### src/rtl/mem_resp_stage.sv
// Memory-response pipeline stage: registers the instruction from the memory-request
// stage, waits for load data, aligns/extends it, and drops responses of flushed loads.
module mem_resp_stage #(
  parameter int PC_W      = 32,
  parameter int EX_W      = 6,
  parameter int DEST_W    = 5,
  parameter int MAX_OUTST = 2
) (
  input  logic              clk,
  input  logic              resetn,
  input  logic              in_valid,
  output logic              in_allow,
  output logic              out_valid,
  input  logic              out_allow,
  input  logic              flush,
  input  logic [EX_W-1:0]   in_ex,
  input  logic [PC_W-1:0]   in_pc,
  input  logic [DEST_W-1:0] in_dest,
  input  logic              in_reg_we,
  input  logic              in_load_op,
  input  logic [4:0]        in_load_type,
  input  logic [1:0]        in_offset,
  input  logic [31:0]       in_mem_value,
  input  logic              data_data_ok,
  input  logic [31:0]       data_rdata,
  output logic [EX_W-1:0]   out_ex,
  output logic [PC_W-1:0]   out_pc,
  output logic [DEST_W-1:0] out_dest,
  output logic              out_reg_we,
  output logic [31:0]       out_wb_value,
  output logic              load_pending
);
  // state   | meaning
  // S_EMPTY | no instruction held
  // S_WAIT  | load held, read data not yet returned
  // S_READY | instruction complete, presented to writeback
  typedef enum logic [1:0] {S_EMPTY, S_WAIT, S_READY} state_e;

  localparam int CNT_W = $clog2(MAX_OUTST + 1);
  localparam int CW2   = CNT_W + 2;

  state_e              state_q, state_d;
  logic [CNT_W-1:0]    cnt_q, cnt_d;
  logic [EX_W-1:0]     ex_q, ex_d;
  logic [PC_W-1:0]     pc_q, pc_d;
  logic [DEST_W-1:0]   dest_q, dest_d;
  logic                reg_we_q, reg_we_d;
  logic                load_q, load_d;
  logic [4:0]          type_q, type_d;
  logic [1:0]          offset_q, offset_d;
  logic [31:0]         mem_value_q, mem_value_d;
  logic [31:0]         data_q, data_d;

  logic                is_load, accept, cnt_zero, take, drop, inc_wait, inc_new;
  logic [CW2-1:0]      cnt_full;

  always_comb begin
    state_d     = state_q;
    ex_d        = ex_q;
    pc_d        = pc_q;
    dest_d      = dest_q;
    reg_we_d    = reg_we_q;
    load_d      = load_q;
    type_d      = type_q;
    offset_d    = offset_q;
    mem_value_d = mem_value_q;
    data_d      = data_q;

    is_load  = in_load_op && (in_ex == '0);
    in_allow = (state_q == S_EMPTY) || ((state_q == S_READY) && out_allow);
    accept   = in_valid && in_allow && !flush;
    cnt_zero = (cnt_q == '0);
    // A response belongs to an orphaned request first; only with none left is it ours.
    take     = data_data_ok && cnt_zero;
    drop     = data_data_ok && !cnt_zero;
    inc_wait = flush && (state_q == S_WAIT) && !take;
    inc_new  = flush && in_valid && is_load;

    if (flush) begin
      state_d = S_EMPTY;
    end else begin
      if ((state_q == S_WAIT) && take) begin
        state_d = S_READY;
        data_d  = data_rdata;
      end
      if ((state_q == S_READY) && out_allow) state_d = S_EMPTY;
      if (accept) begin
        ex_d        = in_ex;
        pc_d        = in_pc;
        dest_d      = in_dest;
        reg_we_d    = in_reg_we;
        load_d      = in_load_op;
        type_d      = in_load_type;
        offset_d    = in_offset;
        mem_value_d = in_mem_value;
        if (is_load && !take) begin
          state_d = S_WAIT;
        end else begin
          state_d = S_READY;
          if (is_load) data_d = data_rdata;
        end
      end
    end

    cnt_full = CW2'(cnt_q) + CW2'(inc_wait) + CW2'(inc_new) - CW2'(drop);
    if (cnt_full > CW2'(MAX_OUTST)) cnt_d = CNT_W'(MAX_OUTST);
    else                            cnt_d = cnt_full[CNT_W-1:0];
  end

  always_ff @(posedge clk) begin
    if (!resetn) begin
      state_q     <= S_EMPTY;
      cnt_q       <= '0;
      ex_q        <= '0;
      pc_q        <= '0;
      dest_q      <= '0;
      reg_we_q    <= 1'b0;
      load_q      <= 1'b0;
      type_q      <= '0;
      offset_q    <= '0;
      mem_value_q <= '0;
      data_q      <= '0;
    end else begin
      state_q     <= state_d;
      cnt_q       <= cnt_d;
      ex_q        <= ex_d;
      pc_q        <= pc_d;
      dest_q      <= dest_d;
      reg_we_q    <= reg_we_d;
      load_q      <= load_d;
      type_q      <= type_d;
      offset_q    <= offset_d;
      mem_value_q <= mem_value_d;
      data_q      <= data_d;
    end
  end

  always_ff @(posedge clk) begin
    if (resetn) begin
      a_outst_bound: assert (cnt_full <= CW2'(MAX_OUTST));
    end
  end

  logic [31:0] byte_sh;
  logic [15:0] half_v;

  always_comb begin
    byte_sh      = data_q >> {offset_q, 3'b000};
    half_v       = offset_q[1] ? data_q[31:16] : data_q[15:0];
    out_wb_value = mem_value_q;
    if (load_q && (ex_q == '0)) begin
      if (type_q[4])      out_wb_value = data_q;
      else if (type_q[3]) out_wb_value = {16'h0000, half_v};
      else if (type_q[2]) out_wb_value = {{16{half_v[15]}}, half_v};
      else if (type_q[1]) out_wb_value = {24'h000000, byte_sh[7:0]};
      else if (type_q[0]) out_wb_value = {{24{byte_sh[7]}}, byte_sh[7:0]};
      else                out_wb_value = data_q;
    end
  end

  assign out_valid    = (state_q == S_READY);
  assign load_pending = (state_q == S_WAIT);
  assign out_ex       = ex_q;
  assign out_pc       = pc_q;
  assign out_dest     = dest_q;
  assign out_reg_we   = reg_we_q && (ex_q == '0);

endmodule

### config.mk
export PLATFORM = ihp-sg13g2
export DESIGN_NAME = mem_resp_stage
export DESIGN_NICKNAME = d
export VERILOG_FILES = /design/src/rtl/mem_resp_stage.sv
export SDC_FILE = /design/constraint.sdc
export NUM_CORES = 1
export LEC_CHECK = 0
export BUFFER_PORTS_ARGS = -buffer_cell sg13g2_buf_2
export CAP_MARGIN = 10
export CORE_ASPECT_RATIO = 1.2
export CORE_MARGIN = 25
export CORE_UTILIZATION = 45
export DETAILED_ROUTE_END_ITERATION = 12
export PLACE_DENSITY = 0.71
export SLEW_MARGIN = 20
export SYNTH_ARGS = -nofsm -noshare
export SYNTH_HDL_FRONTEND = slang
export SYNTH_SLANG_ARGS = --single-unit
### constraint.sdc
create_clock -name clk -period 1.5 [get_ports clk]
set_input_delay 0.3 -clock clk [delete_from_list [all_inputs] [get_ports clk]]
set_output_delay 0.3 -clock clk [all_outputs]
set_load 0.03 [all_outputs]
==> results.py, run 1 <==
metrics = {
    "status": {
        "outcome": "finished, violations left",
        "violations": "max-fanout violations, negative setup slack",
    },
    "setup_path": {
        "critPathTopFamily": "simple AND/OR/NAND/NOR gates",
        "end_kind": "output pin",
        "rr_startpoint": "state_q[1]",
        "cp_max_fo": 8,
        "rrSetupSlack_ns": 0.21,
        "required_ns": 1.20,
        "cp_num_buf_inv": 2,
        "r2r_cells": 8,
        "crit_path_max_incr_delay_ns": 0.27,
        "worstSetupPathType": "reg -> out",
        "slowest_stage": "or4_1",
        "worst_r2r_endpoint": "data_q[30]",
        "arrival_ns": 1.56,
        "crit_chain": "nor4_2 -> nand3_1 -> or4_1 -> buf_8 -> o21ai_1 -> buf_2",
        "worstSetupStartpointType": "flip-flop",
    },
    "sta": {
        "tightest_slew_ns": 0.2138,
        "fanout_violations": 1,
        "rsz0062_at_grt": "yes",
        "clock.fmax_mhz": 538.9,
        "clock_skew_ns": 0.007173,
        "final_hold_viol_count": 0,
        "period_needed_ns": 1.856,
        "timing.hold.ws_ns": 0.1672,
        "finalSetupViolations": 32,
        "relSlewSlack_pct": 91.47,
        "setup_ws_ns": -0.3557,
        "period_share_pct": 123.7,
        "final_max_slew_viol_count": 0,
    },
    "grt": {
        "gr-max-usage-layer": "Metal2",
        "grt_pass1_wl_um": 44210,
        "use_metal2_pct": 22.87,
        "antenna_found_initial": 0,
        "grt_max_degree": 17,
        "use_metal4_pct": 0.02945,
        "grt_usage_pct": 8.917,
        "grt-ovfl-total": 0,
        "grt_pass1_vias": 6141,
        "use_metal3_pct": 13.76,
    },
    "power": {
        "power.density_nw_per_um2": 574.8,
        "p_leak_nw": 666.5,
        "total_power_mw": 9.781,
        "peakVddDrop_uv": 7210,
    },
    "synth": {
        "yosysTopAreaCell": "dfrbpq_1",
        "ys_types": 34,
        "yosysTopAreaCellShare_pct": 49.16,
        "yosys_warnings": 1,
        "ys_top_cells_by_area": "dfrbpq_1 49%, mux2_1 16%, and2_1 11%",
        "ys_ff_latch": 120,
        "ys_seq_area_share_pct": 49.16,
        "syn_avg_cell_area_um2": 17.72,
        "netlist_instances": 675,
        "syn_area_um2": 11960,
        "ys.flop_type": "dfrbpq_1",
    },
    "cells_and_area": {
        "multi_input_comb_area_um2": 5536,
        "fillers": 1332,
        "drive_above_1_share_pct": 27.70,
        "final_util_pct": 65.98,
        "syn2layout_area_growth_pct": 42.28,
        "seqCellArea_um2": 5891,
        "final_cells": 1112,
        "num_antenna_cells": 0,
        "layout.nets": 1227,
    },
    "detailed_routing": {
        "routed_wl_um": 30180,
        "via_per_inst": 5.250,
        "vias": 5838,
        "drt_iter0_drc": 309,
        "antenna_left": 0,
        "drt_pass1_iterations": 4,
        "drc": 0,
        "detail_route.wl_per_cell_um": 27.14,
    },
    "clock_tree": {
        "ctsRootBufferMaster": "buf_8",
        "insertion_delay_ns": 0.37,
        "cts_buffer_depth": 3,
        "cts_buffers": 49,
        "numClockSinks": 120,
        "h-tree-depth": 5,
        "cts_tree": "built",
        "ctsHoldBuffers": 0,
        "path_clk_slew_ns": 0.03,
    },
    "place": {
        "dpl.cell_count": 1045,
        "dp_hpwl_um": 24520,
        "place_congestion": 0.5540,
        "io_buffers": 200,
    },
    "job": {
        "max_cap_viol_count": 0,
    },
    "floorplanning": {
        "die_area_um2": 45440,
        "tap-cell-count": 0,
        "ios": 201,
        "start_util_pct": 46.37,
        "rows": 46,
        "die_h_um": 228.6,
        "coreArea_um2": 25790,
        "fp.dieW_um": 198.8,
    },
    "min_path": {
        "holdPathEnd": "mem_value_q[14]",
        "min_path_cells": 4,
        "min-delay-start": "in_mem_value[14]",
        "holdCritPathClass": "in -> reg",
    },
}
## how the worst max path moves through the flow
stage,from,to,slack (ns),cells past startpoint
2_1_floorplan,out_ex[1],out_wb_value[21],0.01,7
3_3_place_gp,type_q[2],out_wb_value[0],0.003,7
3_5_place_dp,type_q[2],out_wb_value[4],-0.03,7
4_1_cts,out_ex[1],out_wb_value[31],-0.39,6
5_1_grt,out_ex[1],out_wb_value[24],-0.47,6
6_report,out_ex[1],out_wb_value[24],-0.36,6
## placed cells by master (no fill, tap or decap), types with 15 or more instances in the layout
cell	Yosys	final
buf_4	3	15
mux2_1	105	105
buf_16	0	20
a21oi_1	39	38
inv_1	16	24
nand2_1	36	35
buf_8	4	43
dfrbpq_1	120	113
buf_1	41	76
a22oi_1	19	19
o21ai_1	62	62
tiehi	1	120
and3_1	18	18
buf_2	5	209
and2_1	150	150
## routing by layer
layer	wire length, um	vias to the layer above
Metal5	0	-
Metal4	969	0
Metal3	13090	127
Metal2	16130	2556
Metal1	-	3155
## worst reg2reg max path, stage delays in order (launching register included)
cell and delay (ns):
dfrbpq_1 0.21, nor2b_1 0.11, nor4_2 0.18, a21oi_2 0.11, nor3_2 0.13, buf_8 0.12
buf_16 0.08, buf_1 0.09, mux2_1 0.16
## state kept, by name (all words and copies together) (netlist names)
register and flops:
cnt_q 2, data_q 32, load_q 1, mem_value_q 32
offset_q 2, out_dest 5, out_ex 6, out_pc 32
reg_we_q 1, state_q 2, type_q 5
## synthesized netlist by cell type, types with 3 or more instances
| cell | number |
|---|---|
| and2_1 | 150 |
| buf_4 | 3 |
| nand2b_1 | 12 |
| nor2_1 | 8 |
| o21ai_1 | 62 |
| nand3_1 | 7 |
| a21oi_1 | 39 |
| buf_8 | 4 |
| nor2b_1 | 7 |
| nor4_2 | 4 |
| buf_2 | 5 |
| dfrbpq_1 | 120 |
| mux2_1 | 105 |
| inv_1 | 16 |
| nand2_1 | 36 |
| buf_1 | 41 |
| a22oi_1 | 19 |
| and3_1 | 18 |
## area by class of cell
class	count	area share, %
tie cells	120	5.118
clock buffers	50	8.883
repair buffers	313	18.07
multi-input cells	485	32.53
inverters	16	0.5118
flip-flops and latches	120	34.62
clock inverters	8	0.2559
## what timing repair did
item,in CTS,in global routing
endpoints found under the setup margin,32,32
pin swaps,9,5
setup buffers,8,1
hold endpoints to repair,0,0
gates resized for setup,18,10
## kinds of logic (layout without fill, tap and decap cells)
kind of cell,count (synthesis),after routing,synth area share [%]
AND/OR/NAND/NOR,255,255,19.92
flip-flops,120,120,49.16
multiplexers,106,106,16.25
buffers and inverters,69,387,4.749
XOR/XNOR,1,1,0.1214
other,1,120,0.06069
AO/OA/AOI/OAI,123,123,9.735
## power breakdown
part           internal (mW)  total [mW]  switching, mW
clock network           3.18        4.45           1.27
logic                  0.395       0.819          0.423
registers               4.47        4.51         0.0408
## metrics by stage
stage | cell area, um2 | TNS (ns) | setup WS [ns]
2_1_floorplan | 12850 | 0 | 0.01078
3_3_place_gp | 15270 | 0 | 0.003470
3_5_place_dp | 15270 | -0.1137 | -0.02716
4_1_cts | 16980 | -10.45 | -0.3904
5_1_grt | 17020 | -13.05 | -0.4684
6_report | 17020 | -9.412 | -0.3557
No activity file was read; power rests on OpenSTA's default activity.
==> run 2: changes to the inputs <==
REMOVE_ABC_BUFFERS = 1   (was default)
==> results.py, run 2 (same netlist as run 1, synthesis figures left out) <==
metrics = {
    "status": {
        "outcome": "finished, violations left",
        "violations": "max-fanout violations, negative setup slack",
    },
    "job": {
        "max_cap_viol_count": 0,
    },
    "place": {
        "postPlaceCellArea_um2": 15190,
        "place_congestion": 0.5813,
        "place_ws_ns": -0.1263,
        "dp_hpwl_um": 23720,
        "io_buffers": 200,
        "dpl.cell_count": 1045,
    },
    "detailed_routing": {
        "routed_wl_um": 29720,
        "drc": 0,
        "via_per_inst": 5.228,
        "drt_iter0_drc": 343,
        "vias": 5850,
        "detail_route.wl_per_cell_um": 26.56,
        "drt_pass1_iterations": 4,
        "antenna_left": 0,
    },
    "min_path": {
        "holdPathEnd": "mem_value_q[14]",
        "min-delay-start": "in_mem_value[14]",
        "holdCritPathClass": "in -> reg",
        "min_path_cells": 4,
    },
    "setup_path": {
        "rr_startpoint": "state_q[1]",
        "rrSetupSlack_ns": 0.13,
        "worstSetupPathType": "reg -> out",
        "worstSetupStartpointType": "flip-flop",
        "required_ns": 1.20,
        "worst_r2r_endpoint": "out_pc[29]",
        "r2r_cells": 7,
        "cp_max_fo": 6,
        "slowest_stage": "or4_1",
        "crit_path_max_incr_delay_ns": 0.26,
        "crit_chain": "nor4_2 -> nand3_1 -> or4_1 -> buf_4 -> o21ai_1 -> buf_2",
        "end_kind": "output pin",
        "arrival_ns": 1.53,
    },
    "floorplanning": {
        "start_util_pct": 46.37,
        "ios": 201,
        "die_h_um": 228.6,
        "tap-cell-count": 0,
        "fp.dieW_um": 198.8,
        "coreArea_um2": 25790,
        "die_area_um2": 45440,
        "rows": 46,
    },
    "sta": {
        "setup_ws_ns": -0.3307,
        "final_hold_viol_count": 0,
        "tightest_slew_ns": 0.2218,
        "period_share_pct": 122.0,
        "period_needed_ns": 1.831,
        "finalSetupViolations": 32,
        "relSlewSlack_pct": 91.15,
        "rsz0062_at_grt": "yes",
        "clock_skew_ns": 0.009065,
        "clock.fmax_mhz": 546.3,
        "fanout_violations": 1,
        "final_max_slew_viol_count": 0,
    },
    "clock_tree": {
        "cts_buffer_depth": 3,
        "insertion_delay_ns": 0.37,
        "cts_tree": "built",
        "numClockSinks": 120,
        "ctsRootBufferMaster": "buf_8",
        "path_clk_slew_ns": 0.02,
        "ctsHoldBuffers": 0,
        "cts_buffers": 49,
        "h-tree-depth": 5,
    },
    "cells_and_area": {
        "syn2layout_area_growth_pct": 44.21,
        "fillers": 1284,
        "num_antenna_cells": 0,
        "drive_above_1_share_pct": 29.04,
        "layout_common_cells": "214 x buf_2, 150 x and2_1, 120 x tiehi",
        "fin_area_um2": 17250,
        "final_common_cell": "buf_2",
        "layout.nets": 1235,
        "final_cells": 1119,
    },
    "power": {
        "power.density_nw_per_um2": 566.9,
        "peakVddDrop_uv": 11070,
        "total_power_mw": 9.777,
        "p_leak_nw": 667.8,
    },
    "grt": {
        "grt_max_degree": 17,
        "grt-ovfl-total": 0,
        "grt_usage_pct": 8.729,
        "grt_pass1_vias": 6176,
        "grt_pass1_wl_um": 44090,
        "antenna_found_initial": 0,
    },
}
[run 2: cell count changes in the layout (fill, tap and decap cells not counted), sizes merged]
cell  change
buf       +7
[run 2: metrics by stage]
step | TNS (ns) | hold slack, ns | utilization [%]
after detailed placement | -2.132 | 0.3662 | 58.89
after floorplan | -325.99 | 0.3236 | -
final | -9.157 | 0.1688 | 66.87
after global placement | -0.5041 | 0.3673 | 58.77
after global routing | -13.35 | 0.1471 | 66.87
after CTS | -10.36 | 0.1452 | 66.25
[run 2: area by class of cell]
cell class	instances	area, um2	area share [%]
inverter	16	87.09	0.5050
multi-input combinational	485	5568	32.29
clock buffer	49	1504	8.722
timing repair buffer	321	3286	19.05
tie	120	870.9	5.050
sequential	120	5886	34.13
clock inverter	8	43.55	0.2525
[run 2: worst max-delay path by stage]
| stage | from | to | slack [ns] | cells after the start |
|---|---|---|---|---|
| 6_report | out_ex[0] | out_wb_value[29] | -0.33 | 6 |
| 5_1_grt | out_ex[0] | out_wb_value[29] | -0.47 | 6 |
| 4_1_cts | out_ex[0] | out_wb_value[29] | -0.37 | 6 |
| 3_5_place_dp | out_ex[5] | out_wb_value[15] | -0.13 | 6 |
| 3_3_place_gp | out_ex[5] | out_wb_value[14] | -0.07 | 6 |
| 2_1_floorplan | in_valid | data_q[0] | -3.32 | 5 |
[run 2: routing by layer]
| layer | track usage (%) | vias up | wire (um) |
|---|---|---|---|
| Metal2 | 21.31 | 2569 | 15290 |
| Metal3 | 14.33 | 106 | 13880 |
| Metal5 | 0 | - | 0 |
| Metal4 | 0 | 0 | 550 |
| Metal1 | - | 3175 | - |
[run 2: what timing repair did]
action	4_1_cts	5_1_grt
pin swaps	13	4
resized for setup	36	23
setup endpoints to repair	32	49
setup buffers	13	6
[run 2: report_power, final]
part,switching (mW),internal (mW)
Combinational,0.425,0.415
Sequential,0.0394,4.47
Clock,1.25,3.17
[run 2: critical path: cells and delay by family, from the launching register on]
kind                   cells  cell delay (ns)
flip-flops                 1             0.18
buffers and inverters      2             0.27
AO/OA/AOI/OAI              1             0.12
AND/OR/NAND/NOR            3             0.58
==> run 3: changes to the inputs <==
PLACE_DENSITY = default   (was 0.71)
PLACE_DENSITY_LB_ADDON = 0.2   (was default)
SETUP_SLACK_MARGIN = 0.05   (was default)
==> results.py, run 3 (same netlist as run 1, synthesis figures left out) <==
metrics = {
    "status": {
        "outcome": "finished, violations left",
        "violations": "max-fanout violations, negative setup slack",
    },
    "sta": {
        "final_max_slew_viol_count": 0,
        "final_hold_viol_count": 0,
        "clock.fmax_mhz": 557.8,
        "period_needed_ns": 1.793,
        "period_share_pct": 119.5,
        "rsz0062_at_grt": "yes",
        "fanout_violations": 1,
        "setup_ws_ns": -0.2929,
        "relSlewSlack_pct": 91.77,
        "finalSetupViolations": 32,
        "tightest_slew_ns": 0.2064,
        "clock_skew_ns": 0.005611,
    },
    "power": {
        "p_leak_nw": 664.2,
        "peakVddDrop_uv": 8292,
        "power.density_nw_per_um2": 570.4,
    },
    "grt": {
        "grt_pass1_vias": 6132,
        "grt_max_degree": 17,
        "antenna_found_initial": 0,
        "grt_usage_pct": 8.606,
        "grt-ovfl-total": 0,
        "grt_pass1_wl_um": 43190,
    },
    "setup_path": {
        "worstSetupPathType": "reg -> out",
        "end_kind": "output pin",
        "worstSetupStartpointType": "flip-flop",
        "arrival_ns": 1.49,
        "cp_num_buf_inv": 4,
        "cp_max_fo": 8,
        "crit_path_max_incr_delay_ns": 0.18,
        "critPathTopFamily": "simple AND/OR/NAND/NOR gates",
        "slowest_stage": "dfrbpq_2",
        "crit_chain": "nor4_2 -> nand3_1 -> buf_4 -> or4_1 -> buf_8 -> buf_16 -> o21ai_1 -> buf_2",
        "required_ns": 1.20,
    },
    "detailed_routing": {
        "routed_wl_um": 29030,
        "drt_iter0_drc": 317,
        "antenna_left": 0,
        "drc": 0,
        "dr_wl_metal3_um": 13390,
        "metal4WireLength_um": 612,
        "vias": 5726,
        "wl_metal2_um": 15030,
        "detail_route.wl_per_cell_um": 26.25,
        "drt_pass1_iterations": 4,
        "via_per_inst": 5.177,
    },
    "place": {
        "place_congestion": 0.5700,
        "postPlaceCellArea_um2": 15150,
        "place_ws_ns": -0.05852,
        "io_buffers": 200,
        "dp_hpwl_um": 23390,
    },
    "floorplanning": {
        "fp.dieW_um": 198.8,
        "ios": 201,
        "die_h_um": 228.6,
        "rows": 46,
        "coreArea_um2": 25790,
        "tap-cell-count": 0,
        "start_util_pct": 46.37,
        "die_area_um2": 45440,
    },
    "clock_tree": {
        "cts_buffers": 49,
        "h-tree-depth": 5,
        "ctsRootBufferMaster": "buf_8",
        "numClockSinks": 120,
        "cts_tree": "built",
        "path_clk_slew_ns": 0.02,
        "cts_buffer_depth": 3,
        "insertion_delay_ns": 0.37,
    },
    "cells_and_area": {
        "layout.nets": 1222,
        "fin_area_um2": 17100,
        "num_antenna_cells": 0,
        "final_common_cell": "buf_2",
        "syn2layout_area_growth_pct": 42.95,
        "drive_above_1_share_pct": 29.11,
        "layout_common_cells": "212 x buf_2, 150 x and2_1, 120 x tiehi",
    },
    "job": {
        "max_cap_viol_count": 0,
    },
    "min_path": {
        "holdCritPathClass": "in -> reg",
    },
}
-- run 3: changes by cell type in the layout (fill, tap and decap cells not counted), moves of 2 or more --
cell / delta
buf_1: -14
buf_2: -2
nand2_2: -5
buf_4: +5
nand2_1: +5
buf_16: -2
-- run 3: worst paths after layout --
| check | startpoint | to | slack (ns) | cells past startpoint |
|---|---|---|---|---|
| worst max-delay path | out_ex[0] | out_wb_value[17] | -0.29 | 8 |
| worst min-delay path | in_mem_value[15] | mem_value_q[15] | 0.17 | 4 |
| worst max register to register | state_q[1] | data_q[9] | 0.19 | 8 |
| worst min register to register | state_q[0] | state_q[0] | 0.36 | 2 |
-- run 3: area by class of cell --
| cell class | count | area [um2] |
|---|---|---|
| clock inverter | 8 | 43.55 |
| inverter | 16 | 88.91 |
| tie | 120 | 870.9 |
| clock buffer | 49 | 1504 |
| timing repair buffer | 308 | 3148 |
| fill | 1323 | 8695 |
| sequential | 120 | 5884 |
| multi-input combinational | 485 | 5556 |
-- run 3: repair_timing --
action,CTS,global route
endpoints found under the hold margin,0,0
setup buffers,7,6
resized for setup,22,20
setup endpoints to repair,32,50
pin swaps,16,18
hold buffers,0,0
-- run 3: routing by layer --
| metal | part of all wire (%) | GRT usage (%) |
|---|---|---|
| Metal2 | 52 | 20.98 |
| Metal3 | 46 | 14.16 |
| Metal4 | 2.1 | 0 |
| Metal5 | 0 | 0 |
-- run 3: worst register-to-register path: stages, from the launching register on --
cell      delay, ns
dfrbpq_1       0.22
nor2b_1        0.11
nor4_2         0.15
buf_8          0.12
a21oi_2        0.05
nor3_2         0.13
buf_8          0.13
buf_2          0.11
mux2_1         0.17
-- run 3: where the power goes --
group	switching, mW	internal, mW	total (mW)
sequential	0.0401	4.47	4.51
combinational	0.420	0.411	0.831
clock	1.24	3.17	4.41
-- run 3: per-stage QoR --
stage / power, mW / hold WS [ns] / std cells / setup TNS (ns) / utilization [%]
2_1_floorplan: 5.004 / 0.3236 / 741 / -325.99 / -
3_3_place_gp: 5.318 / 0.3539 / 1036 / -0.5006 / 58.73
6_report: 9.752 / 0.1678 / 1106 / -8.240 / 66.29
5_1_grt: 10.07 / 0.1185 / 1106 / -11.95 / 66.29
4_1_cts: 9.774 / 0.1556 / 1101 / -10.11 / 65.51
3_5_place_dp: 5.325 / 0.3540 / 1037 / -0.7066 / 58.76
